This run uses the ASAP7 PDK with modified .lib files. The gates' delay, capacitance and power values were changed, so the results differ from those of the original ASAP7. The other PDK files (.lef, .gds, wire RC) are unchanged.

==> src/rtl/mul_job_sequencer_if.sv <==
`default_nettype none
// ============================================================================
// Module   : mul_job_sequencer_if
// Brief    : Register bus between the job sequencer and the multiply/popcount
//            GPIO peripheral.
// Revision : 1.0 - initial release
// ============================================================================
interface mul_job_sequencer_if;
    logic [15:0] saddress;
    logic        swr;
    logic        srd;
    logic [31:0] bus_wdata;
    logic [31:0] bus_rdata;

    modport master (output saddress, output swr, output srd, output bus_wdata, input bus_rdata);
    modport slave  (input saddress, input swr, input srd, input bus_wdata, output bus_rdata);
endinterface
`default_nettype wire

==> src/rtl/mul_job_sequencer.sv <==
`default_nettype none
// ============================================================================
// Module   : mul_job_sequencer
// Brief    : FIFO-fed bus master that runs multiply/popcount jobs on the GPIO
//            peripheral and returns product and popcount on a result port.
// Revision : 1.0 - initial release
// ============================================================================
module mul_job_sequencer #(
    parameter int DEPTH      = 4,
    parameter int POLL_LIMIT = 64
) (
    input  wire                  clk,
    input  wire                  n_reset,
    input  wire                  job_valid,
    output logic                 job_ready,
    input  wire  [23:0]          job_a,
    input  wire  [23:0]          job_b,
    output logic                 res_valid,
    input  wire                  res_ready,
    output logic [31:0]          res_w,
    output logic [5:0]           res_l,
    output logic                 res_timeout,
    mul_job_sequencer_if.master  bus,
    output logic                 busy,
    output logic [15:0]          jobs_done
);
    localparam int AW  = $clog2(DEPTH);
    localparam int PCW = $clog2(POLL_LIMIT + 1);
    localparam logic [PCW-1:0] c_poll_last = PCW'(POLL_LIMIT - 1);
    localparam logic [15:0]    c_addr_a    = 16'h0380;
    localparam logic [15:0]    c_addr_b    = 16'h0388;
    localparam logic [15:0]    c_addr_w    = 16'h0390;
    localparam logic [15:0]    c_addr_l    = 16'h0398;
    localparam logic [15:0]    c_addr_go   = 16'h03A0;

    typedef enum logic [3:0] {
        S_IDLE  = 4'd0,
        S_WR_A  = 4'd1,
        S_WR_B  = 4'd2,
        S_WR_GO = 4'd3,
        S_POLL  = 4'd4,
        S_RD_W  = 4'd5,
        S_RD_L  = 4'd6,
        S_OUT   = 4'd7
    } state_t;

    typedef enum logic [1:0] {
        PH_SETUP  = 2'd0,
        PH_STROBE = 2'd1,
        PH_HOLD   = 2'd2
    } phase_t;

    state_t          r_state;
    phase_t          r_phase;
    logic [23:0]     r_a;
    logic [23:0]     r_b;
    logic [PCW-1:0]  r_poll_cnt;
    logic [15:0]     r_saddress;
    logic            r_swr;
    logic            r_srd;
    logic [31:0]     r_wdata;
    logic            r_res_valid;
    logic [31:0]     r_res_w;
    logic [5:0]      r_res_l;
    logic            r_res_timeout;
    logic [15:0]     r_jobs_done;

    logic [47:0]     r_mem [DEPTH];
    logic [AW:0]     r_wr_ptr;
    logic [AW:0]     r_rd_ptr;
    logic            w_empty;
    logic            w_full;
    logic            w_push;
    logic            w_pop;
    logic [47:0]     w_head;
    logic            w_is_write;

    // Pointers carry one extra wrap bit so full and empty are distinguishable.
    assign w_empty    = (r_wr_ptr == r_rd_ptr);
    assign w_full     = (r_wr_ptr[AW] != r_rd_ptr[AW]) && (r_wr_ptr[AW-1:0] == r_rd_ptr[AW-1:0]);
    assign w_push     = job_valid && !w_full;
    assign w_pop      = (r_state == S_IDLE) && !w_empty;
    assign w_head     = r_mem[r_rd_ptr[AW-1:0]];
    assign w_is_write = (r_state == S_WR_A) || (r_state == S_WR_B) || (r_state == S_WR_GO);

    always_ff @(posedge clk or negedge n_reset) begin
        if (!n_reset) begin
            r_wr_ptr <= '0;
            r_rd_ptr <= '0;
            for (int i = 0; i < DEPTH; i++) begin
                r_mem[i] <= '0;
            end
        end else begin
            if (w_push) begin
                r_mem[r_wr_ptr[AW-1:0]] <= {job_a, job_b};
                r_wr_ptr                <= r_wr_ptr + (AW+1)'(1);
            end
            if (w_pop) begin
                r_rd_ptr <= r_rd_ptr + (AW+1)'(1);
            end
        end
    end

    always_ff @(posedge clk or negedge n_reset) begin
        if (!n_reset) begin
            r_state       <= S_IDLE;
            r_phase       <= PH_SETUP;
            r_a           <= '0;
            r_b           <= '0;
            r_poll_cnt    <= '0;
            r_saddress    <= '0;
            r_swr         <= 1'b0;
            r_srd         <= 1'b0;
            r_wdata       <= '0;
            r_res_valid   <= 1'b0;
            r_res_w       <= '0;
            r_res_l       <= '0;
            r_res_timeout <= 1'b0;
            r_jobs_done   <= '0;
        end else begin
            case (r_state)
                S_IDLE: begin
                    if (!w_empty) begin
                        r_a           <= w_head[47:24];
                        r_b           <= w_head[23:0];
                        r_poll_cnt    <= '0;
                        r_res_timeout <= 1'b0;
                        r_state       <= S_WR_A;
                        r_phase       <= PH_SETUP;
                        r_saddress    <= c_addr_a;
                        r_wdata       <= {8'h00, w_head[47:24]};
                    end
                end
                S_OUT: begin
                    if (res_ready) begin
                        r_res_valid <= 1'b0;
                        r_jobs_done <= r_jobs_done + 16'd1;
                        r_state     <= S_IDLE;
                    end
                end
                default: begin
                    case (r_phase)
                        PH_SETUP: begin
                            r_phase <= PH_STROBE;
                            r_swr   <= w_is_write;
                            r_srd   <= !w_is_write;
                        end
                        PH_STROBE: begin
                            r_phase <= PH_HOLD;
                            r_swr   <= 1'b0;
                            r_srd   <= 1'b0;
                        end
                        default: begin
                            // End of HOLD: launch the next access's SETUP or leave the bus idle.
                            r_phase    <= PH_SETUP;
                            r_saddress <= '0;
                            r_wdata    <= '0;
                            case (r_state)
                                S_WR_A: begin
                                    r_state    <= S_WR_B;
                                    r_saddress <= c_addr_b;
                                    r_wdata    <= {8'h00, r_b};
                                end
                                S_WR_B: begin
                                    r_state    <= S_WR_GO;
                                    r_saddress <= c_addr_go;
                                    r_wdata    <= 32'h1;
                                end
                                S_WR_GO: begin
                                    r_state    <= S_POLL;
                                    r_saddress <= c_addr_go;
                                end
                                S_POLL: begin
                                    if (bus.bus_rdata[1]) begin
                                        r_state    <= S_RD_W;
                                        r_saddress <= c_addr_w;
                                    end else if (r_poll_cnt == c_poll_last) begin
                                        r_poll_cnt    <= r_poll_cnt + PCW'(1);
                                        r_res_timeout <= 1'b1;
                                        r_res_w       <= '0;
                                        r_res_l       <= '0;
                                        r_res_valid   <= 1'b1;
                                        r_state       <= S_OUT;
                                    end else begin
                                        r_poll_cnt <= r_poll_cnt + PCW'(1);
                                        r_saddress <= c_addr_go;
                                    end
                                end
                                S_RD_W: begin
                                    r_res_w    <= bus.bus_rdata;
                                    r_state    <= S_RD_L;
                                    r_saddress <= c_addr_l;
                                end
                                S_RD_L: begin
                                    r_res_l     <= bus.bus_rdata[5:0];
                                    r_res_valid <= 1'b1;
                                    r_state     <= S_OUT;
                                end
                                default: r_state <= S_IDLE;
                            endcase
                        end
                    endcase
                end
            endcase
        end
    end

    assign job_ready     = !w_full;
    assign busy          = (r_state != S_IDLE) || !w_empty;
    assign res_valid     = r_res_valid;
    assign res_w         = r_res_w;
    assign res_l         = r_res_l;
    assign res_timeout   = r_res_timeout;
    assign jobs_done     = r_jobs_done;
    assign bus.saddress  = r_saddress;
    assign bus.swr       = r_swr;
    assign bus.srd       = r_srd;
    assign bus.bus_wdata = r_wdata;
endmodule
`default_nettype wire
==> src/flat_wrapper.sv <==
// flat-port wrapper written by rule: the top's interface ports become plain ports
module mul_job_sequencer_flat 
#(
    parameter int DEPTH      = 4,
    parameter int POLL_LIMIT = 64
)
  (clk, n_reset, job_valid, job_ready, job_a, job_b, res_valid, res_ready, res_w, res_l, res_timeout, busy, jobs_done, bus_saddress, bus_swr, bus_srd, bus_bus_wdata, bus_bus_rdata);
  mul_job_sequencer_if bus_i ();
  input  wire clk;
  input  wire n_reset;
  input  wire job_valid;
  output logic job_ready;
  input  wire  [23:0] job_a;
  input  wire  [23:0] job_b;
  output logic res_valid;
  input  wire res_ready;
  output logic [31:0] res_w;
  output logic [5:0] res_l;
  output logic res_timeout;
  output logic busy;
  output logic [15:0] jobs_done;
  output wire logic [$bits(bus_i.saddress)-1:0] bus_saddress;
  output wire logic [$bits(bus_i.swr)-1:0] bus_swr;
  output wire logic [$bits(bus_i.srd)-1:0] bus_srd;
  output wire logic [$bits(bus_i.bus_wdata)-1:0] bus_bus_wdata;
  input wire logic [$bits(bus_i.bus_rdata)-1:0] bus_bus_rdata;
  assign bus_saddress = bus_i.saddress;
  assign bus_swr = bus_i.swr;
  assign bus_srd = bus_i.srd;
  assign bus_bus_wdata = bus_i.bus_wdata;
  assign bus_i.bus_rdata = bus_bus_rdata;
  mul_job_sequencer #(.DEPTH(DEPTH), .POLL_LIMIT(POLL_LIMIT)) u_core (.clk(clk), .n_reset(n_reset), .job_valid(job_valid), .job_ready(job_ready), .job_a(job_a), .job_b(job_b), .res_valid(res_valid), .res_ready(res_ready), .res_w(res_w), .res_l(res_l), .res_timeout(res_timeout), .bus(bus_i), .busy(busy), .jobs_done(jobs_done));
endmodule
==> config.mk <==
export PLATFORM = asap7
export DESIGN_NAME = mul_job_sequencer_flat
export DESIGN_NICKNAME = d
export VERILOG_FILES = /design/src/rtl/mul_job_sequencer_if.sv /design/src/rtl/mul_job_sequencer.sv /design/src/flat_wrapper.sv
export SDC_FILE = /design/constraint.sdc
export NUM_CORES = 1
export LEC_CHECK = 0
export ABC_AREA = 1
export ABC_CLOCK_PERIOD_IN_PS = 459
export BC_NLDM_LIB_FILES = /design/modified/asap7sc7p5t_AO_RVT_FF_nldm_211120.lib /design/modified/asap7sc7p5t_INVBUF_RVT_FF_nldm_220122.lib /design/modified/asap7sc7p5t_OA_RVT_FF_nldm_211120.lib /design/modified/asap7sc7p5t_SIMPLE_RVT_FF_nldm_211120.lib /design/modified/asap7sc7p5t_SEQ_RVT_FF_nldm_220123.lib
export BUFFER_PORTS_ARGS = -buffer_cell BUFx4_ASAP7_75t_R
export CORE_MARGIN = 1
export CORE_UTILIZATION = 55
export CORNER = BC
export CTS_BUF_LIST = BUFx2_ASAP7_75t_R BUFx4_ASAP7_75t_R BUFx8_ASAP7_75t_R
export CTS_CLUSTER_DIAMETER = 50
export CTS_CLUSTER_SIZE = 24
export DETAILED_ROUTE_END_ITERATION = 7
export GPL_ROUTABILITY_DRIVEN = 1
export PLACE_DENSITY = 0.77
export SYNTH_ARGS = -nofsm -noshare
export SYNTH_HDL_FRONTEND = slang
export SYNTH_SLANG_ARGS = --single-unit
==> constraint.sdc <==
# times in ps, capacitances in fF
create_clock -name clk -period 459 [get_ports clk]
set_input_delay 22.95 -clock clk [delete_from_list [all_inputs] [get_ports clk]]
set_output_delay 22.95 -clock clk [all_outputs]
set_load 0.5 [all_outputs]
==> asap7_excerpts/config.mk <==
# Excerpt of asap7/config.mk
# The design's config.mk overrides what is set with ?=.
export DONT_USE_CELLS          = *x1p*_ASAP7* *xp*_ASAP7*
export DONT_USE_CELLS          += SDF* ICG*
export PLACE_DENSITY ?= 0.60
export MIN_ROUTING_LAYER       ?= M2
export MIN_CLK_ROUTING_LAYER   ?= M4
export MAX_ROUTING_LAYER       ?= M7
==> asap7_excerpts/tech.lef <==
# Excerpt of asap7/lef/asap7_tech_1x_201209.lef
LAYER M2
  TYPE ROUTING ;
  DIRECTION HORIZONTAL ;
  WIDTH 0.018 ;
  PITCH 0.045 0.036 ;
END M2
LAYER M3
  TYPE ROUTING ;
  DIRECTION VERTICAL ;
  PITCH 0.036 ;
  WIDTH 0.018 ;
END M3
LAYER M4
  TYPE ROUTING ;
  DIRECTION HORIZONTAL ;
  PITCH 0.048 ;
  WIDTH 0.024 ;
END M4
LAYER M5
  TYPE ROUTING ;
  DIRECTION VERTICAL ;
  PITCH 0.048 ;
  WIDTH 0.024 ;
END M5
LAYER M6
  TYPE ROUTING ;
  DIRECTION HORIZONTAL ;
  PITCH 0.064 ;
  WIDTH 0.032 ;
END M6
LAYER M7
  TYPE ROUTING ;
  DIRECTION VERTICAL ;
  PITCH 0.064 ;
  WIDTH 0.032 ;
  TYPE ROUTING ;
  DIRECTION VERTICAL ;
END M7
# Excerpt of asap7/lef/asap7sc7p5t_28_R_1x_220121a.lef
SITE asap7sc7p5t
  CLASS CORE ;
  SIZE 0.054 BY 0.270 ;
END asap7sc7p5t
==> asap7_excerpts/setRC.tcl <==
# Excerpt of asap7/setRC.tcl
# Resistance in kohm and capacitance in fF, per um of wire. Final timing uses extracted values instead.
set_layer_rc -layer M2 -resistance 4.62311E-02 -capacitance 1.84542E-01
set_layer_rc -layer M3 -resistance 3.63251E-02 -capacitance 1.53955E-01
set_layer_rc -layer M4 -resistance 2.03083E-02 -capacitance 1.89434E-01
set_layer_rc -layer M5 -resistance 1.93005E-02 -capacitance 1.71593E-01
set_layer_rc -layer M6 -resistance 1.18619E-02 -capacitance 1.76146E-01
set_layer_rc -layer M7 -resistance 1.25311E-02 -capacitance 1.47030E-01
set_wire_rc -signal -resistance 3.23151E-02 -capacitance 1.73323E-01
set_wire_rc -clock -resistance 5.13971E-02 -capacitance 1.44549E-01
==> asap7_excerpts/modified/cells.lib <==
/* modified .lib (not the original values) */
/* An excerpt, not the whole library; the values are the modified ones that the flow read. Cells:
   for some kinds of gate, the type with the most total area after synthesis of the first run. It
   also covers part of the worst setup path after synthesis of the first run. Delay tables are given
   for some arcs of that path, cut to the rows and columns near its slews and loads. The other
   tables are samples, cut to their first index points. Units and nominal conditions, the same in
   each file, are given once. Other cells, attributes and tables are omitted. */
/* /design/modified/asap7sc7p5t_AO_RVT_FF_nldm_211120.lib (modified) */
library (asap7sc7p5t_AO_RVT_FF_nldm_211120) {
  delay_model : table_lookup;
  capacitive_load_unit (1,ff);
  leakage_power_unit : "1pW";
  time_unit : "1ps";
  voltage_unit : "1V";
  nom_voltage : 0.77;
  lu_table_template (delay_template_7x7_x1) {
    variable_1 : input_net_transition;
    variable_2 : total_output_net_capacitance;
  }
  cell (AO21x1_ASAP7_75t_R) {
    area : 0.08748;
    leakage_power () {
      value : 88.5763;
    }
    pin (Y) {
      direction : output;
      function : "(A1 * A2) + (B)";
      max_capacitance : 46.08;
    }
    pin (A1) {
      direction : input;
      capacitance : 0.582808;
    }
    pin (A2) {
      direction : input;
      capacitance : 0.596123;
    }
    pin (B) {
      direction : input;
      capacitance : 0.596395;
    }
  }
  cell (AOI21x1_ASAP7_75t_R) {
    area : 0.11664;
    pin (Y) {
      direction : output;
      function : "(!A1 * !B) + (!A2 * !B)";
      max_capacitance : 23.04;
      timing () {
        related_pin : "A2";
        timing_sense : negative_unate;
        timing_type : combinational;
        cell_fall (delay_template_7x7_x1) {
          index_1 ("10, 20");
          index_2 ("0.36, 0.72, 1.44");
          values ( \
            "8.34388, 9.49291, 11.6622", \
            "9.97181, 11.3121, 13.7643" \
          );
        }
      }
    }
    pin (A1) {
      direction : input;
      capacitance : 1.1654;
    }
    pin (A2) {
      direction : input;
      capacitance : 1.02438;
    }
    pin (B) {
      direction : input;
      capacitance : 1.16712;
    }
  }
}
/* /design/modified/asap7sc7p5t_INVBUF_RVT_FF_nldm_220122.lib (modified) */
library (asap7sc7p5t_INVBUF_RVT_FF_nldm_211120) {
  lu_table_template (delay_template_7x7_x1) {
    variable_1 : input_net_transition;
    variable_2 : total_output_net_capacitance;
  }
  cell (BUFx2_ASAP7_75t_R) {
    area : 0.0729;
    leakage_power () {
      value : 98.2858;
    }
    pin (Y) {
      direction : output;
      function : "A";
      max_capacitance : 92.16;
    }
    pin (A) {
      direction : input;
      capacitance : 0.55396;
    }
  }
  cell (BUFx3_ASAP7_75t_R) {
    area : 0.08748;
    pin (Y) {
      direction : output;
      function : "A";
      max_capacitance : 92.16;
      timing () {
        related_pin : "A";
        timing_sense : positive_unate;
        timing_type : combinational;
        cell_rise (delay_template_7x7_x1) {
          index_1 ("10, 20");
          index_2 ("2.88, 5.76, 11.52");
          values ( \
            "16.1076, 19.2542, 25.0389", \
            "19.0696, 22.2299, 27.9678" \
          );
        }
      }
    }
    pin (A) {
      direction : input;
      capacitance : 0.665772;
    }
  }
  cell (BUFx6f_ASAP7_75t_R) {
    area : 0.1458;
    pin (Y) {
      direction : output;
      function : "A";
      max_capacitance : 184.32;
      timing () {
        related_pin : "A";
        timing_sense : positive_unate;
        timing_type : combinational;
        cell_rise (delay_template_7x7_x1) {
          index_1 ("20, 40, 80, 160");
          index_2 ("5.76, 11.52, 23.04, 46.08");
          values ( \
            "18.5301, 21.7179, 27.6319, 39.0185", \
            "22.3681, 25.6358, 31.5478, 42.9889", \
            "27.3915, 30.7683, 36.6895, 47.9927", \
            "33.6054, 37.1717, 43.1943, 54.6199" \
          );
        }
      }
    }
    pin (A) {
      direction : input;
      capacitance : 1.27983;
    }
  }
  cell (INVx1_ASAP7_75t_R) {
    area : 0.04374;
    leakage_power () {
      value : 63.6016;
    }
    pin (Y) {
      direction : output;
      function : "!A";
      max_capacitance : 46.08;
    }
    pin (A) {
      direction : input;
      capacitance : 0.916179;
    }
  }
  cell (INVx2_ASAP7_75t_R) {
    area : 0.05832;
    pin (Y) {
      direction : output;
      function : "!A";
      max_capacitance : 92.16;
      timing () {
        related_pin : "A";
        timing_sense : negative_unate;
        timing_type : combinational;
        cell_rise (delay_template_7x7_x1) {
          index_1 ("20, 40, 80");
          index_2 ("1.44, 2.88");
          values ( \
            "12.3884, 16.8943", \
            "16.467, 22.4267", \
            "22.1137, 30.2463" \
          );
        }
      }
    }
    pin (A) {
      direction : input;
      capacitance : 1.7694;
    }
  }
}
/* /design/modified/asap7sc7p5t_OA_RVT_FF_nldm_211120.lib (modified) */
library (asap7sc7p5t_OA_RVT_FF_nldm_211120) {
  lu_table_template (delay_template_7x7_x1) {
    variable_1 : input_net_transition;
    variable_2 : total_output_net_capacitance;
  }
  power_lut_template (power_template_7x7_x1) {
    variable_1 : input_transition_time;
    variable_2 : total_output_net_capacitance;
  }
  cell (OA21x2_ASAP7_75t_R) {
    area : 0.10206;
    leakage_power () {
      value : 129.048;
    }
    pin (Y) {
      direction : output;
      function : "(A1 * B) + (A2 * B)";
      max_capacitance : 92.16;
      timing () {
        related_pin : "A1";
        timing_sense : positive_unate;
        timing_type : combinational;
        cell_rise (delay_template_7x7_x1) {
          index_1 ("5, 10");
          index_2 ("1.44, 2.88, 5.76");
          values ( \
            "24.4592, 28.4166, 35.1954", \
            "26.7446, 30.703, 37.4765" \
          );
        }
      }
      internal_power () {
        related_pin : "B";
        when : "(!A1 * A2)";
        rise_power (power_template_7x7_x1) {
          index_1 ("5, 10, 20");
          index_2 ("1.44, 2.88");
          values ( \
            "0.137082, 0.143426", \
            "0.133357, 0.13928", \
            "0.130354, 0.134593" \
          );
        }
      }
    }
    pin (A1) {
      direction : input;
      capacitance : 0.581256;
    }
    pin (A2) {
      direction : input;
      capacitance : 0.609581;
    }
    pin (B) {
      direction : input;
      capacitance : 0.598142;
    }
  }
}
/* /design/modified/asap7sc7p5t_SIMPLE_RVT_FF_nldm_211120.lib (modified) */
library (asap7sc7p5t_SIMPLE_RVT_FF_nldm_250407) {
  lu_table_template (delay_template_7x7) {
    variable_1 : input_net_transition;
    variable_2 : total_output_net_capacitance;
  }
  power_lut_template (power_template_7x7) {
    variable_1 : input_transition_time;
    variable_2 : total_output_net_capacitance;
  }
  cell (AND2x2_ASAP7_75t_R) {
    area : 0.08748;
    cell_leakage_power : 124.29;
    leakage_power () {
      value : 124.29;
    }
    pin (Y) {
      direction : output;
      function : "(A * B)";
      max_capacitance : 92.16;
      timing () {
        related_pin : "A";
        timing_sense : positive_unate;
        timing_type : combinational;
        cell_rise (delay_template_7x7) {
          index_1 ("5, 10, 20");
          index_2 ("1.44, 2.88");
          values ( \
            "27.2672, 31.9362", \
            "29.0872, 33.7517", \
            "32.3354, 37.0246" \
          );
        }
      }
    }
    pin (A) {
      direction : input;
      capacitance : 0.72953;
    }
    pin (B) {
      direction : input;
      capacitance : 0.744344;
    }
  }
  cell (NAND2x1_ASAP7_75t_R) {
    area : 0.08748;
    cell_leakage_power : 89.0878;
    leakage_power () {
      value : 89.0878;
    }
    pin (Y) {
      direction : output;
      function : "(!A) + (!B)";
      max_capacitance : 46.08;
      timing () {
        related_pin : "A";
        timing_sense : negative_unate;
        timing_type : combinational;
        cell_rise (delay_template_7x7) {
          index_1 ("5, 10");
          index_2 ("0.72, 1.44");
          values ( \
            "13.1058, 16.4897", \
            "15.8758, 19.2799" \
          );
        }
      }
      internal_power () {
        related_pin : "B";
        rise_power (power_template_7x7) {
          index_1 ("5, 10");
          index_2 ("0.72, 1.44, 2.88");
          values ( \
            "0.300431, 0.328468, 0.354121", \
            "0.274011, 0.298336, 0.326629" \
          );
        }
      }
    }
    pin (A) {
      direction : input;
      capacitance : 1.17609;
    }
    pin (B) {
      direction : input;
      capacitance : 1.1778;
    }
  }
  cell (NOR2x1_ASAP7_75t_R) {
    area : 0.08748;
    cell_leakage_power : 54.5888;
    leakage_power () {
      value : 54.5888;
    }
    pin (Y) {
      direction : output;
      function : "(!A * !B)";
      max_capacitance : 46.08;
    }
    pin (A) {
      direction : input;
      capacitance : 1.25286;
    }
    pin (B) {
      direction : input;
      capacitance : 1.26982;
    }
  }
  cell (NOR2x2_ASAP7_75t_R) {
    area : 0.1458;
    pin (Y) {
      direction : output;
      function : "(!A * !B)";
      max_capacitance : 92.16;
      timing () {
        related_pin : "B";
        timing_sense : negative_unate;
        timing_type : combinational;
        cell_rise (delay_template_7x7) {
          index_1 ("40, 80, 160");
          index_2 ("2.88, 5.76, 11.52");
          values ( \
            "21.8029, 30.2302, 43.347", \
            "27.892, 38.9225, 56.1896", \
            "35.9373, 50.2463, 72.9805" \
          );
        }
        cell_fall (delay_template_7x7) {
          index_1 ("20, 40, 80, 160");
          index_2 ("1.44, 2.88, 5.76, 11.52");
          values ( \
            "12.777, 16.5208, 22.5179, 32.431", \
            "16.0831, 20.9496, 28.79, 41.0747", \
            "20.481, 26.874, 37.2129, 53.4219", \
            "26.3795, 34.7946, 48.2498, 69.7365" \
          );
        }
      }
    }
    pin (A) {
      direction : input;
      capacitance : 2.42456;
    }
    pin (B) {
      direction : input;
      capacitance : 2.56057;
    }
  }
  cell (OR3x1_ASAP7_75t_R) {
    area : 0.08748;
    cell_leakage_power : 136.877;
    leakage_power () {
      value : 136.877;
    }
    pin (Y) {
      direction : output;
      function : "(A) + (B) + (C)";
      max_capacitance : 46.08;
      timing () {
        related_pin : "A";
        timing_sense : positive_unate;
        timing_type : combinational;
        cell_rise (delay_template_7x7) {
          index_1 ("5, 10, 20");
          index_2 ("0.72, 1.44, 2.88");
          values ( \
            "16.3763, 19.7884, 26.1839", \
            "18.6832, 22.0997, 28.5075", \
            "21.8343, 25.3, 31.7955" \
          );
        }
      }
    }
    pin (A) {
      direction : input;
      capacitance : 0.941321;
    }
    pin (B) {
      direction : input;
      capacitance : 0.882989;
    }
    pin (C) {
      direction : input;
      capacitance : 0.930626;
    }
  }
  cell (TIEHIx1_ASAP7_75t_R) {
    area : 0.04374;
    cell_leakage_power : 1.06376;
    leakage_power () {
      value : 1.06376;
    }
    pin (H) {
      direction : output;
      function : "1";
    }
  }
  cell (XOR2x2_ASAP7_75t_R) {
    area : 0.16038;
    cell_leakage_power : 157.72;
    leakage_power () {
      value : 157.72;
    }
    pin (Y) {
      direction : output;
      function : "(A * !B) + (!A * B)";
      max_capacitance : 92.16;
      timing () {
        related_pin : "A";
        timing_sense : non_unate;
        timing_type : combinational;
        cell_rise (delay_template_7x7) {
          index_1 ("5, 10");
          index_2 ("1.44, 2.88");
          values ( \
            "43.6559, 48.5417", \
            "46.4289, 51.3226" \
          );
        }
      }
    }
    pin (A) {
      direction : input;
      capacitance : 1.07549;
    }
    pin (B) {
      direction : input;
      capacitance : 1.16828;
    }
  }
}
/* /design/modified/asap7sc7p5t_SEQ_RVT_FF_nldm_220123.lib (modified) */
library (asap7sc7p5t_SEQ_RVT_FF_nldm_220123) {
  lu_table_template (delay_template_7x7) {
    variable_1 : input_net_transition;
    variable_2 : total_output_net_capacitance;
  }
  power_lut_template (passive_power_template_7x1) {
    variable_1 : input_transition_time;
  }
  cell (DFFASRHQNx1_ASAP7_75t_R) {
    area : 0.37908;
    leakage_power () {
      value : 276.473;
    }
    pin (QN) {
      direction : output;
      function : "IQN";
      max_capacitance : 46.08;
      timing () {
        related_pin : "CLK";
        timing_sense : non_unate;
        timing_type : rising_edge;
        cell_rise (delay_template_7x7) {
          index_1 ("5, 10");
          index_2 ("5.76, 11.52, 23.04");
          values ( \
            "90.1333, 116.639, 166.2", \
            "92.5901, 119.155, 168.61" \
          );
        }
      }
    }
    pin (CLK) {
      direction : input;
      capacitance : 0.553467;
      internal_power () {
        when : "(!D * !RESETN * !SETN * !QN)";
        rise_power (passive_power_template_7x1) {
          index_1 ("5, 10");
          values ( \
            "0.384675, 0.379109" \
          );
        }
      }
    }
    pin (D) {
      direction : input;
      capacitance : 0.685772;
    }
    pin (RESETN) {
      direction : input;
      capacitance : 0.8832;
    }
    pin (SETN) {
      direction : input;
      capacitance : 1.28091;
    }
    ff (IQN,IQNN) {
      clear : "!SETN";
      clocked_on : "CLK";
      next_state : "!D";
      preset : "!RESETN";
    }
  }
}
(results with the modified .lib)
## Word level (Yosys, flattened, before mapping)

Cells that the tools add are included.

- Add/sub/neg operators: 4
- Magnitude comparators: 3
- Eq/ne operators: 23
- Muxes and demuxes: 49
- Bitwise gates (word level): 7
- Reduce and logical (&&, ||, !) cells: 33

Operators with widths:

| operator | number |
|---|---|
| $bwmux 192 | 1 |
| $mux 48 | 3 |
| $mux 32 | 4 |
| $pmux 32 s2 | 2 |
| $bmux 48 s2 | 1 |
| $demux 48 s2 | 1 |
| $pmux 16 s4 | 1 |
| $mux 16 | 3 |
| $pmux 24 s2 | 1 |
| $pmux 16 s2 | 1 |
| $mux 7 | 4 |
| $pmux 4 s6 | 1 |
| $mux 4 | 5 |
| $add 16x1->16 const B | 1 |
| $eq 4x3->1 const B | 4 |
| $reduce_and 5->1 | 3 |
| $pmux 7 s2 | 1 |
| $mux 6 | 2 |
| $pmux 6 s2 | 1 |
| $reduce_and 6->1 | 2 |
| $mux 10 | 1 |
| $pmux 1 s2 | 5 |
| $reduce_bool 2->1 | 5 |
| $eq 4x2->1 const B | 2 |
| other kinds (33) | 64 |

- Register bits after elaboration: 341
- Bits of input ports: 84
- Output and inout bits: 108
- Logic and storage cells: 138

## Logic depth before layout (Yosys ltp)

Gate-level depths: netlist of the first run.

- Depth after elaboration: 6
- Mapped depth: 11

## Worst setup path before layout of the first run

OpenSTA, ideal clock, no wires.

- Path kind: flip-flop to flip-flop
- From: register u_core.r_state[1]
- To: register u_core.r_poll_cnt[4]
- Setup time: 25.4 ps
- Data arrival time: 349.0 ps
- Slack: 84.6 ps
- Cell stages (with the launch flop): 11
- Buffers on the path: 2
- Period minus slack after synthesis: 374.4 ps
- Path through: DFFASRHQNx1 -> NOR2x2 -> INVx2 -> NOR2x2 -> NOR2x2 -> NOR2x2 -> AOI21x1 -> BUFx6f -> BUFx3 -> AOI21x1 -> AOI21x1

- Word-level cells in the longest chain between the ends: 3
- Elaborated cells between the ends (all ways): 10

Ends and longest elaborated chain:

| item | line | text |
|---|---|---|
| start: declaration | mul_job_sequencer.sv:53 | `state_t r_state;` |
| start signal: assignment | mul_job_sequencer.sv:106 | `r_state <= S_IDLE;` |
| start signal: assignment | mul_job_sequencer.sv:128 | `r_state <= S_WR_A;` |
| start signal: assignment | mul_job_sequencer.sv:138 | `r_state <= S_IDLE;` |
| $logic_not 4->1, or another cell as far along | mul_job_sequencer.sv:121 | `case (r_state)` |
| $ne 2x2->1 (no source line), or another cell as far along | - |  |
| $reduce_and 5->1 (no source line) | - |  |
| end signal: assignment | mul_job_sequencer.sv:178 | `r_poll_cnt <= r_poll_cnt + PCW'(1);` |
| end signal: assignment | mul_job_sequencer.sv:185 | `r_poll_cnt <= r_poll_cnt + PCW'(1);` |
| end: declaration | mul_job_sequencer.sv:57 | `logic [PCW-1:0] r_poll_cnt;` |

Several ways; a longest one is shown, not always the timed one.
A chain may end at the register's enable or synchronous reset.

## Worst setup path in the final report of the first run

- From: register u_core.r_rd_ptr[0]
- To: register u_core.r_mem[123] in the netlist's numbering

- Word-level cells in the longest chain between the ends: 4

Ends and longest elaborated chain:

| item | line | text |
|---|---|---|
| start: declaration | mul_job_sequencer.sv:70 | `logic [AW:0] r_rd_ptr;` |
| start signal: assignment | mul_job_sequencer.sv:99 | `r_rd_ptr <= r_rd_ptr + (AW+1)'(1);` |
| $eq 2x2->1 | mul_job_sequencer.sv:80 | `assign w_full = (r_wr_ptr[AW] != r_rd_ptr[AW]) && (r_wr_ptr[AW-1:0] == r_rd_ptr[AW-1:0]);` |
| $logic_and 1x1->1 | mul_job_sequencer.sv:80 |  |
| $logic_not 1->1 | mul_job_sequencer.sv:81 | `assign w_push = job_valid && !w_full;` |
| $logic_and 1x1->1 | mul_job_sequencer.sv:81 |  |
| end signal: indexed assignment | mul_job_sequencer.sv:95 | `r_mem[r_wr_ptr[AW-1:0]] <= {job_a, job_b};` |
| end: declaration | mul_job_sequencer.sv:68 | `logic [47:0] r_mem [DEPTH];` |

No other way between the ends.

## Use of the excerpt's cells after synthesis of the first run

Instances and area:

| cell type | number | area of all instances (sq um) |
|---|---|---|
| DFFASRHQNx1 | 320 | 121.306 |
| NAND2x1 | 260 | 22.745 |
| OA21x2 | 182 | 18.575 |
| AO21x1 | 173 | 15.134 |
| AOI21x1 | 103 | 12.014 |
| NOR2x1 | 106 | 9.273 |
| INVx1 | 180 | 7.873 |
| BUFx2 | 102 | 7.436 |
| AND2x2 | 52 | 4.549 |
| BUFx3 | 26 | 2.274 |
| XOR2x2 | 10 | 1.604 |
| NOR2x2 | 9 | 1.312 |
| OR3x1 | 4 | 0.350 |
| BUFx6f | 2 | 0.292 |
| INVx2 | 4 | 0.233 |
| TIEHIx1 | 1 | 0.044 |
| other types (24) | 152 | 20.208 |
| all cells | 1686 | 245.221 |

## Slew, load and delay along the worst setup path after synthesis of the first run

OpenSTA, ideal clock, no wires.

- Path kind: flip-flop to flip-flop
- Clock arrival at the launching flip-flop: 0.0 ps

Arcs:

| cell type | pins | edge in and out | slew at the input (ps) | fanout | load (fF) | arc delay (ps) |
|---|---|---|---|---|---|---|
| DFFASRHQNx1 | CLK->QN | rise->rise | 0.0 | 5 | 7.15 | 94.0 |
| NOR2x2 | B->Y | rise->fall | 83.2 | 5 | 6.56 | 39.9 |
| INVx2 | A->Y | fall->rise | 48.5 | 1 | 2.56 | 22.7 |
| NOR2x2 | B->Y | rise->fall | 27.5 | 7 | 9.71 | 32.3 |
| NOR2x2 | B->Y | fall->rise | 44.5 | 3 | 3.88 | 25.5 |
| NOR2x2 | B->Y | rise->fall | 33.5 | 2 | 2.20 | 17.4 |
| AOI21x1 | B->Y | fall->rise | 27.5 | 4 | 5.28 | 36.2 |
| BUFx6f | A->Y | rise->rise | 55.8 | 10 | 12.87 | 28.4 |
| BUFx3 | A->Y | rise->rise | 19.0 | 10 | 7.24 | 23.4 |
| AOI21x1 | A2->Y | rise->fall | 19.3 | 1 | 1.16 | 12.7 |
| AOI21x1 | B->Y | fall->rise | 24.8 | 1 | 0.69 | 16.5 |

- Data arrival time: 349.0 ps
- Required time: 433.6 ps
- Slack: 84.6 ps

(results with the modified .lib)
==> summary.md, run 1 <==
| Metric | Value |
|---|---|
| Leak | 184.3 nW |
| Skew-Pair Late Insertion Delay | 81 ps |
| Max Clock Freq | roughly 2.3 GHz |
| Worst path max stage delay | 94 ps |
| Crit start category | flip-flop |
| Starting density of the core | 56.01% |
| # Max-Cap Violations | 0 |
| Clock slew at reported path FFs | 23 ps |
| Largest net degree at the start of global routing | between 100 and 150 |
| Placed cells | 2255 |
| Share of cells above drive strength 1 | 35.53% |
| Worst Path Max Fanout | 61 |
| # DRC | 0 |
| GR Overflow Total | 0 |
| Number of I/O pins | between 150 and 200 |
| ANT nets after route | 0 |
| Critical Path Sink Type | flip-flop |
| Slew Limit Fails | 34 |
| Reg2Reg Setup Slack | around 20 ps |
| DP Area | 276.0 um^2 |
| Final Cell Area | 304.3 um^2 |
| Mapped cell area | 245.2 um^2 |
| CTS tree | built |
| Die Ht | 23.12 um |
| Unrepaired setup endpoints after global routing | true |
| FF-to-FF path depth | 10 |
| Root Buffer | BUFx4 |
| Detailed placer's ending HPWL | about 3500 um |
| Worst path required time | 520 ps |
| Main flop type after synthesis | DFFASRHQNx1 |
| Hold Crit Class | in -> reg |
| FF-to-FF End | u_core.r_mem[123]$_DFFE_PN0P_ |
| Max H-tree Level | 1 |
| Syn Inst Count | approximately 1700 |
| M4 wire length | between 600 and 700 um |
| Total GRT Usage | 12.38% |
| Diodes inserted | 0 |
| Area growth from synthesis to layout | 24.11% |
| Least-Margin Pin Slew | 343.0 ps |
| Routed wire length | 5494 um |
| Seq/Total Area, Yosys | 49.47% |
| Power Density | roughly 19000 nW/um^2 |
| FF+latch count, synth | between 300 and 400 |
| Slew margin rel. | -7.183% |
| Num CTS Buffers | 17 |
| Post-synth ARST share | 100.0% |
| M2 Wirelength | roughly 1900 um |
| DR WL M3 | 2860 um |
| Critical path startpoint | u_core.r_rd_ptr[0]$_DFFE_PN0P_ |
| GP Congestion | 0.5646 |
| Clk sinks | 320 |
| Vias | 18060 |
| Number of global-route vias before repair | 16650 |
| Die width | 23.12 um |
| Final Non-Filler Cells | 2617 |
| Filler cell count | 2176 |
| Highest-delay cell along the critical path | DFFASRHQNx1 |
| DR pass1 iterations | 4 |
| Most frequent cells in the layout | 340 x BUFx2, 320 x DFFASRHQNx1, 320 x TIEHIx1 |
| Die ar. | 534.3 um^2 |
| Maximum clock insertion buffer count | 3 |
| Ys Warns | 1 |
| First-pass GRT wire length | 8726 um |
| Worst IR Drop VDD | 7.888 mV |
| Tmin final | 438.9 ps |
| Avg WL per Cell | roughly 2.1 um |
| Final Hold Vio Count | 0 |
| Status | complete, but fails checks |
| # port buffers | 173 |
| Final #Nets | 2547 |
| Post-synthesis cell type count | 40 |
| Reg area | 121.3 um^2 |
| Cell taking the most area after synthesis | DFFASRHQNx1 |
| Tcrit/Tclk final | 95.62% |
| CP cell instances | XNOR2x2 > NAND2x1 > INVx1 > AOI21x1 > BUFx6f > NAND2x2 > BUFx6f > NAND2x1 > OA21x2 > BUFx2 |
| Setup Viol. Count Final | 0 |
| Avg Cell Area, Syn | 0.1454 um^2 |
| Share of the synthesized area in the top cell type | 49.47% |
| Failing checks | max-slew violations |
| Crit Path Class | reg -> reg |
| Critical path arrival | 499 ps |
| CP endpoint | u_core.r_mem[123]$_DFFE_PN0P_ |
| Initial drt markers | 387 |
| Post-route clock skew | between 6 and 7 ps |
| Multi-input logic area | ~110 um^2 |
| Placeable Area | 437.8 um^2 |
| Power, Total | 0.005908 W |
| Number of vias per cell | 6.900 |
| Row cnt | 77 |
| Most common cell after layout, fill and taps aside | BUFx2 |
| FF-to-FF Start | u_core.r_rd_ptr[0]$_DFFE_PN0P_ |
| Synth top area cells | DFFASRHQNx1 49%, NAND2x1 9.3%, OA21x2 7.6% |
==> synth_stat cells, drive strengths merged (3+ instances only) <==
library cell,count
AND2,53
AND3,7
AO21,173
AO32,26
AOI21,103
BUF,133
DFFASRHQN,320
INV,186
NAND2,267
NOR2,115
NOR3,6
OA21,182
OA22,23
OAI21,38
OAI22,24
OR3,4
OR4,3
XNOR2,3
XOR2,11
==> layout make-up <==
class | count | area share (%)
sequential | 320 | 39.86
multi-input combinational | 1045 | 34.51
timing repair buffer | 555 | 15.52
tie | 338 | 4.858
inverter | 186 | 2.745
tap | 154 | 1.476
clock buffer | 17 | 0.9054
clock inverter | 2 | 0.1341
==> sequential cells by signal, summed over array words and instances, names as in the netlist <==
register / cells
u_core.bus.bus_wdata: 24
u_core.bus.saddress: 4
u_core.bus.srd: 1
u_core.bus.swr: 1
u_core.jobs_done: 16
u_core.r_b: 24
u_core.r_mem: 192
u_core.r_phase: 2
u_core.r_poll_cnt: 7
u_core.r_rd_ptr: 3
u_core.r_state: 3
u_core.r_wr_ptr: 3
u_core.res_l: 6
u_core.res_timeout: 1
u_core.res_valid: 1
u_core.res_w: 32
==> critical path, delay by kind of cell, from the launching register on <==
| kind | cells | cell delay [ps] |
|---|---|---|
| buffers and inverters | 4 | 111 |
| flip-flops | 1 | 94 |
| AND/OR/NAND/NOR | 3 | 77 |
| XOR/XNOR | 1 | 60 |
| AO/OA/AOI/OAI | 2 | 53 |
==> per-layer routing <==
layer  track usage (%)  part of all wire (%)
M2               29.26                    34
M3               26.97                    52
M4               2.465                    12
M5               1.617                   1.8
M6                   0                     0
M7                   0                     0
==> stage by stage <==
step	util, %	TNS, ps	worst slack (ps)	hold slack [ps]
after floorplan	-	0	84.65	-4.265
after global placement	63.04	0	25.98	22.75
after detailed placement	63.04	0	21.66	23.18
after global routing	69.51	-0.7560	-0.7560	0.08908
after CTS	69.23	0	16.16	0.04045
final	69.51	0	20.11	4.472
==> report_power, final <==
group | internal [W] | switching (W) | leakage, nW
Combinational | 0.00136 | 0.00164 | 126
Sequential | 0.00201 | 0.000379 | 54.9
Clock | 0.000178 | 0.000343 | 3.06
Total | 0.00354 | 0.00236 | 184
==> cell families after synthesis <==
group / Yosys count / share of synthesized area [%]
xor+xnor: 14 / 0.9275
compound gates: 574 / 24.80
flops: 320 / 49.47
simple gates: 457 / 17.05
buf+inv: 319 / 7.723
other cells: 2 / 0.03567
==> worst min-delay path by stage <==
stage | startpoint | to | slack [ps] | cells after the start
floorplan | n_reset | u_core.bus.bus_wdata[0]$_DFFE_PN0P_ | -4 | 0
global placement | n_reset | u_core.res_w[27]$_DFFE_PN0P_ | 23 | 1
detailed placement | n_reset | u_core.res_w[27]$_DFFE_PN0P_ | 23 | 1
CTS | bus_bus_rdata[14] | u_core.res_w[14]$_DFFE_PN0P_ | 0.04 | 6
global route | job_b[12] | u_core.r_mem[156]$_DFFE_PN0P_ | 0.09 | 5
finish | bus_bus_rdata[14] | u_core.res_w[14]$_DFFE_PN0P_ | 4 | 6
==> repair_timing <==
item	4_1_cts	5_1_grt
setup buffers	0	2
hold buffers	327	14
setup endpoints to repair	0	9
endpoints found under the hold margin	357	24
Note: power is estimated with default switching activity, not from simulation.
==> run 2: changes to the inputs <==
--- a/config.mk
+++ b/config.mk
@@ -10,14 +10,14 @@
 export BC_NLDM_LIB_FILES = /design/modified/asap7sc7p5t_AO_RVT_FF_nldm_211120.lib /design/modified/asap7sc7p5t_INVBUF_RVT_FF_nldm_220122.lib /design/modified/asap7sc7p5t_OA_RVT_FF_nldm_211120.lib /design/modified/asap7sc7p5t_SIMPLE_RVT_FF_nldm_211120.lib /design/modified/asap7sc7p5t_SEQ_RVT_FF_nldm_220123.lib
 export BUFFER_PORTS_ARGS = -buffer_cell BUFx4_ASAP7_75t_R
 export CORE_MARGIN = 1
-export CORE_UTILIZATION = 55
+export CORE_UTILIZATION = 61
 export CORNER = BC
 export CTS_BUF_LIST = BUFx2_ASAP7_75t_R BUFx4_ASAP7_75t_R BUFx8_ASAP7_75t_R
 export CTS_CLUSTER_DIAMETER = 50
 export CTS_CLUSTER_SIZE = 24
 export DETAILED_ROUTE_END_ITERATION = 7
 export GPL_ROUTABILITY_DRIVEN = 1
-export PLACE_DENSITY = 0.77
+export PLACE_DENSITY = 0.84
 export SYNTH_ARGS = -nofsm -noshare
 export SYNTH_HDL_FRONTEND = slang
 export SYNTH_SLANG_ARGS = --single-unit
(results with the modified .lib)
==> run 2 against run 1 <==
Effect of this change:
- the flow now finishes without violations
- final cell count down 1.5%
- utilization up 7.2 points
- via count up 0.78%
- critical endpoint is now busy
- largest cell class unchanged
==> summary.md, run 2 (synthesis gave the netlist of run 1 again) <==
| Metric | Value |
|---|---|
| Status | completed |
| Most frequent cells in the layout | 320 x DFFASRHQNx1, 320 x TIEHIx1, 307 x BUFx2 |
| Highest-delay cell along the critical path | DFFASRHQNx1 |
| Final Cell Area | 302.3 um^2 (-0.69%) |
| Die width | 22.05 um (-4.6%) |
| Leak | 183.5 nW (-0.41%) |
| Initial drt markers | 512 (+32%) |
| GP Congestion | 0.5904 (+4.6%) |
| Root Buffer | BUFx4 |
| FF-to-FF path depth | 7 (-3) |
| Row cnt | 73 (-5.2%) |
| Tmin final | 446.5 ps (+7.654 ps) |
| Number of global-route vias before repair | 16770 (+0.72%) |
| # port buffers | 173 (unchanged) |
| Crit start category | flip-flop |
| Int Pwr | 0.003521 W (-0.63%) |
| Power Density | 19480 nW/um^2 (+0.35%) |
| Skew-Pair Late Insertion Delay | 83 ps (+2 ps) |
| Number of vias per cell | 7.059 (+2.3%) |
| Largest net degree at the start of global routing | 137 (+20%) |
| Switching Share | 40.20% (+0.17 points) |
| Worst IR Drop VDD | 9.903 mV (+26%) |
| Setup Viol. Count Final | 0 (unchanged) |
| Final Non-Filler Cells | 2578 (-1.5%) |
| Critical Path Sink Type | primary output |
| Die ar. | 486.2 um^2 (-9.0%) |
| ANT nets after route | 0 (unchanged) |
| Max H-tree Level | 1 (unchanged) |
| Total GRT Usage | 13.65% (+1.3 points) |
| Worst path max stage delay | 98 ps (+3 ps) |
| Max Clock Freq | 2.239 GHz (-1.7%) |
| CP cell instances | XNOR2x1 > NAND2x1 > NOR2x1 > AND2x2 > INVx1 > BUFx4 |
| Share of cells above drive strength 1 | 34.70% (-0.82 points) |
| Hold Crit Class | in -> reg |
| Final #Nets | 2516 (-1.2%) |
| FF-to-FF End | u_core.res_l[1]$_DFFE_PN0P_ |
| FF-to-FF Start | u_core.r_wr_ptr[1]$_DFFE_PN0P_ |
| GR Overflow Total | 0 (unchanged) |
| Worst path required time | 436 ps (-83 ps) |
| Critical path startpoint | u_core.r_wr_ptr[1]$_DFFE_PN0P_ |
| Starting density of the core | 62.27% (+6.3 points) |
| Crit Path Class | reg -> out |
| Worst Path Max Fanout | 5 (-92%) |
| Sequential Power Share | 40.6% (+0.2 points) |
| Routed wire length | 5514 um (+0.36%) |
| Vias | 18200 (+0.78%) |
| DP Area | 275.8 um^2 (about the same) |
| Placeable Area | 393.8 um^2 (-10%) |
| Power, Total | 0.005888 W (-0.34%) |
| Placed cells | 2244 (-0.49%) |
| Reg2Reg Setup Slack | 14 ps (-6 ps) |
| Maximum clock insertion buffer count | 3 (unchanged) |
| Critical path arrival | 424 ps (-76 ps) |
| Detailed placer's ending HPWL | 3489 um (-0.33%) |
| CP endpoint | busy |
| Num CTS Buffers | 17 (unchanged) |
| Top reg by flops | u_core.r_mem |
| First-pass GRT wire length | 8712 um (-0.16%) |
| Hold Startpoint | job_b[23] |
| Diodes inserted | 0 (unchanged) |
| DR pass1 iterations | 4 (unchanged) |
| # Max-Cap Violations | 0 (unchanged) |
| Slew Limit Fails | 0 (-100%) |
| Die Ht | 22.05 um (-4.6%) |
| Least-Margin Pin Slew | 313.2 ps (-29.78 ps) |
| Slew margin rel. | 2.122% (+9.3 points) |
| Number of I/O pins | 192 (unchanged) |
| Post-route clock skew | 9.465 ps (+2.814 ps) |
| Tcrit/Tclk final | 97.29% (+1.7 points) |
| Combinational Power Share | 50.5% (-0.3 points) |
| P_sw | 0.002367 W (about the same) |
| Clock Power Share | 8.8% (about the same) |
| Avg WL per Cell | 2.139 um (+1.9%) |
| Area growth from synthesis to layout | 23.26% |
| # DRC | 0 (unchanged) |
| Max FFs per register | 192 (unchanged) |
| Final Hold Vio Count | 0 (unchanged) |
| Clock slew at reported path FFs | 25 ps (+2 ps) |
| CTS tree | built |
| Filler cell count | 1819 (-16%) |
| Clk sinks | 320 (unchanged) |
## run 2: cell types whose count changed in the layout (fill, tap and decap cells not counted)
cell,previous run,this run
BUFx6f,10,11
BUFx4,176,175
BUFx2,340,307
INVx2,5,6
BUFx24,1,2
INVx3,2,1
BUFx3,29,30
## run 2: power groups by stage
stage                     combinational, W  sequential (W)  clock, W
after floorplan                    0.00225         0.00237         0
after global placement             0.00270         0.00243         0
after detailed placement           0.00274         0.00243         0
after CTS                          0.00291         0.00239  0.000521
after global routing               0.00310         0.00242  0.000548
final                              0.00297         0.00239  0.000520
## run 2: worst max-delay path, delay by kind of cell, from the launching register on
kind,cells,cell delay [ps]
buffers and inverters,2,39
flip-flops,1,98
XOR/XNOR,1,49
AND/OR/NAND/NOR,3,154
## run 2: final cells by class
| cell class | count | area (um^2) | area share [%] |
|---|---|---|---|
| Clock buffer | 17 | 2.756 | 0.9117 |
| Tap cell | 146 | 4.257 | 1.409 |
| Multi-Input combinational cell | 1045 | 105.0 | 34.75 |
| Sequential cell | 320 | 121.3 | 40.13 |
| Tie cell | 338 | 14.78 | 4.891 |
| Clock inverter | 2 | 0.4082 | 0.1351 |
| Timing Repair Buffer | 524 | 45.39 | 15.02 |
| Inverter | 186 | 8.340 | 2.759 |
## run 2: worst min path at each step
stage                                               end  cells past startpoint
floorplan           u_core.bus.bus_wdata[0]$_DFFE_PN0P_                      0
global placement           u_core.res_w[22]$_DFFE_PN0P_                      1
detailed placement         u_core.res_w[22]$_DFFE_PN0P_                      1
CTS                        u_core.res_w[20]$_DFFE_PN0P_                      6
global route                u_core.r_mem[4]$_DFFE_PN0P_                      5
finish                     u_core.r_mem[71]$_DFFE_PN0P_                      5
## run 2: per-layer routing
| layer | GRT usage, % | vias to the layer above | wire [um] |
|---|---|---|---|
| M1 | - | 6588 | - |
| M2 | 32.26 | 9975 | 1705 |
| M3 | 29.58 | 1493 | 2857 |
| M4 | 2.513 | 142 | 791 |
| M5 | 2.369 | 0 | 159 |
| M6 | 0 | 0 | 0 |
| M7 | 0 | - | 0 |
## run 2: through the flow
stage | setup TNS [ps] | utilization, % | worst slack, ps | hold slack [ps]
finish | 0 | 76.75 | 12.46 | 3.507
global route | -3.964 | 76.75 | -3.964 | 0.2888
CTS | 0 | 76.53 | 12.49 | 0.1312
detailed placement | 0 | 70.04 | 25.37 | 37.61
global placement | 0 | 70.04 | 27.17 | 38.73
floorplan | 0 | - | 84.65 | -4.265
## run 2: repair_timing
| item | 4_1_cts | 5_1_grt |
|---|---|---|
| setup endpoints to repair | 0 | 24 |
| hold endpoints to repair | 367 | 2 |
| hold buffers | 306 | 2 |
| setup buffers | 0 | 7 |
==> run 3: changes to the inputs <==
--- a/config.mk
+++ b/config.mk
@@ -17,6 +17,7 @@
 export CTS_CLUSTER_SIZE = 24
 export DETAILED_ROUTE_END_ITERATION = 7
 export GPL_ROUTABILITY_DRIVEN = 1
+export GPL_TIMING_DRIVEN = 0
 export PLACE_DENSITY = 0.84
 export SYNTH_ARGS = -nofsm -noshare
 export SYNTH_HDL_FRONTEND = slang
(results with the modified .lib)
==> run 3 against run 2 <==
Effect of this change:
- the flow now finishes with violations (negative hold slack, max-slew violations)
- global-route usage up 1.1 points
- setup slack gained 4.1 ps
- first-iteration DRC count down 2.1%
- clock skew is 1.8 ps lower
- utilization is 1.5 points higher
- fmax is 0.93% higher
- routed wire length grew 7.7%
- final cell count rose by 3.5%
- sequential cell count did not move
- clock power barely moved
- combinational power grew 4%
- largest power group unchanged
- highest routed layer unchanged
==> summary.md, run 3 (synthesis gave the netlist of run 1 again) <==
| Metric | Value |
|---|---|
| CTS tree | built |
| Post-route clock skew | 7.715 ps (-1.751 ps) |
| P_sw | 0.002429 W (+2.6%) |
| Filler cell count | 1829 (+0.55%) |
| GR Overflow Total | 0 (unchanged) |
| Critical path arrival | 420 ps (-4 ps) |
| Maximum clock insertion buffer count | 3 (unchanged) |
| Number of I/O pins | 192 (unchanged) |
| Worst Path Max Fanout | 4 (-1) |
| Tmin final | 442.4 ps (-4.095 ps) |
| Placeable Area | 393.8 um^2 (unchanged) |
| FF-to-FF Start | u_core.r_wr_ptr[0]$_DFFE_PN0P_ |
| WHS | -1.736 ps (-5.243 ps) |
| Area growth from synthesis to layout | 25.68% |
| Leak | 188.4 nW (+2.7%) |
| Starting density of the core | 62.27% (unchanged) |
| Switching Share | 40.48% (+0.28 points) |
| Max H-tree Level | 1 (unchanged) |
| Initial drt markers | 501 (-2.1%) |
| Die Ht | 22.05 um (unchanged) |
| Final Hold Vio Count | 10 (+10) |
| Power Density | 19470 nW/um^2 (about the same) |
| # port buffers | 173 (unchanged) |
| Routed wire length | 5940 um (+7.7%) |
| Max FFs per register | 192 (unchanged) |
| Detailed placer's ending HPWL | 4106 um (+18%) |
| Number of vias per cell | 7.035 (-0.34%) |
| Final #Nets | 2605 (+3.5%) |
| Skew-Pair Late Insertion Delay | 81 ps (-2 ps) |
| DR pass1 iterations | 4 (unchanged) |
| Failing checks | negative hold slack, max-slew violations |
| Clock Power Share | 8.7% (about the same) |
| Critical Path Sink Type | primary output |
| Largest net degree at the start of global routing | 99 (-28%) |
| Core Util, Final | 78.26% (+1.5 points) |
| Number of global-route vias before repair | 17450 (+4.0%) |
| # Max-Cap Violations | 0 (unchanged) |
| Crit Path Class | reg -> out |
| Top reg by flops | u_core.r_mem |
| Total GRT Usage | 14.72% (+1.1 points) |
| Unrepaired setup endpoints after global routing | false |
| Root Buffer | BUFx4 |
| Status | complete, but fails checks |
| Diodes inserted | 0 (unchanged) |
| Least-Margin Pin Slew | 330.0 ps (+16.84 ps) |
| Setup Viol. Count Final | 0 (unchanged) |
| Avg WL per Cell | 2.227 um (+4.1%) |
| Clock slew at reported path FFs | 25 ps (about the same) |
| Die width | 22.05 um (unchanged) |
| Critical path startpoint | u_core.r_wr_ptr[0]$_DFFE_PN0P_ |
| Crit start category | flip-flop |
| Reg area | 121.3 um^2 (unchanged) |
| ANT nets after route | 0 (unchanged) |
| Share of cells above drive strength 1 | 36.81% (+2.1 points) |
| # DRC | 0 (unchanged) |
| Int Pwr | 0.003571 W (+1.4%) |
| Most common cell after layout, fill and taps aside | BUFx2 |
| First-pass GRT wire length | 9248 um (+6.2%) |
| Max Clock Freq | 2.260 GHz (+0.93%) |
| Vias | 18760 (+3.1%) |
| Slew Limit Fails | 32 (+32) |
| GP Congestion | 0.6065 (+2.7%) |
| Worst IR Drop VDD | 6.760 mV (-32%) |
| Sequential Power Share | 39.7% (-0.9 points) |
| Multi-input logic area | 104.9 um^2 (-0.12%) |
| Slew margin rel. | -3.140% (-5.3 points) |
| Num CTS Buffers | 17 (unchanged) |
| Row cnt | 73 (unchanged) |
| Setup TNS | 0 ps (unchanged) |
| Hold Crit Class | in -> async |
| Worst path required time | 436 ps (about the same) |
| Combinational Power Share | 51.6% (+1.1 points) |
| Die ar. | 486.2 um^2 (unchanged) |
| Most frequent cells in the layout | 406 x BUFx2, 320 x DFFASRHQNx1, 320 x TIEHIx1 |
| Clk sinks | 320 (unchanged) |
| Tcrit/Tclk final | 96.39% (-0.89 points) |
run 3: cell types whose count changed in the layout (fill, tap and decap cells not counted), moves of 2 or more:
cell	before	now
NAND2x2	9	7
BUFx12f	0	2
BUFx24	2	0
INVx1	178	180
BUFx16f	0	3
NAND2x1	258	260
BUFx3	30	26
BUFx2	307	406
BUFx6f	11	2
run 3: routing by layer:
layer  share of wire (%)  GRT usage (%)  vias to the layer above  wire length [um]
M1                     -              -                     6766                 -
M2                    31          33.89                    10200              1833
M3                    52          32.59                     1640              3101
M4                    14          2.521                      155               823
M5                   3.1          2.786                        0               182
M6                     0              0                        0                 0
M7                     0              0                        -                 0
run 3: worst paths after layout:
| path | slack, ps | to | depth (start not counted) |
|---|---|---|---|
| max reg2reg | 41 | u_core.r_mem[88]$_DFFE_PN0P_ | 10 |
| min reg2reg | 65 | u_core.bus.saddress[5]$_DFFE_PN0P_ | 1 |
| min | -2 | u_core.res_w[27]$_DFFE_PN0P_ | 4 |
| min in group clk | -1 | u_core.res_w[15]$_DFFE_PN0P_ | 6 |
| max | 17 | busy | 6 |
| max in group asynchronous | 268 | u_core.r_mem[175]$_DFFE_PN0P_ | 5 |
run 3: power groups by stage:
stage	registers [W]	logic, W	clock network [W]
3_3_place_gp	0.00242	0.00285	0
3_5_place_dp	0.00241	0.00290	0
5_1_grt	0.00241	0.00322	0.000543
2_1_floorplan	0.00237	0.00225	0
6_report	0.00238	0.00310	0.000520
4_1_cts	0.00238	0.00306	0.000519
run 3: repair_timing:
action / CTS / global route
endpoints found under the setup margin: 0 / 0
hold buffers: 303 / 1
setup buffers: 0 / 0
endpoints found under the hold margin: 553 / 1
gates resized for setup: 0 / 0
run 3: through the flow:
stage / hold WS, ps / setup slack (ps) / total power, W / std cells / instance area (um^2)
floorplan: -4.265 / 84.65 / 0.004625 / 2022 / 259.9
global placement: 48.77 / 60.28 / 0.005272 / 2341 / 281.8
detailed placement: 16.96 / 57.21 / 0.005311 / 2344 / 282.9
CTS: 0.3547 / 16.89 / 0.005956 / 2666 / 308.1
global route: 0.2404 / 5.006 / 0.006171 / 2667 / 308.2
finish: -1.736 / 16.55 / 0.006000 / 2667 / 308.2
run 3: cell type report:
| class | instances | share of cell area (%) |
|---|---|---|
| Sequential cell | 320 | 39.36 |
| Multi-Input combinational cell | 1045 | 34.03 |
| Timing Repair Buffer | 480 | 13.26 |
| Tie cell | 338 | 4.797 |
| Buffer | 133 | 3.453 |
| Inverter | 186 | 2.692 |
| Tap cell | 146 | 1.381 |
| Clock buffer | 17 | 0.8941 |
| Clock inverter | 2 | 0.1325 |
run 3: worst max-delay path, cell delays in order, from the launching register on:
cell and delay (ps):
DFFASRHQNx1 94, XNOR2x2 64, NAND2x1 25, NOR2x1 46, AND2x2 69, INVx1 15
BUFx4 22
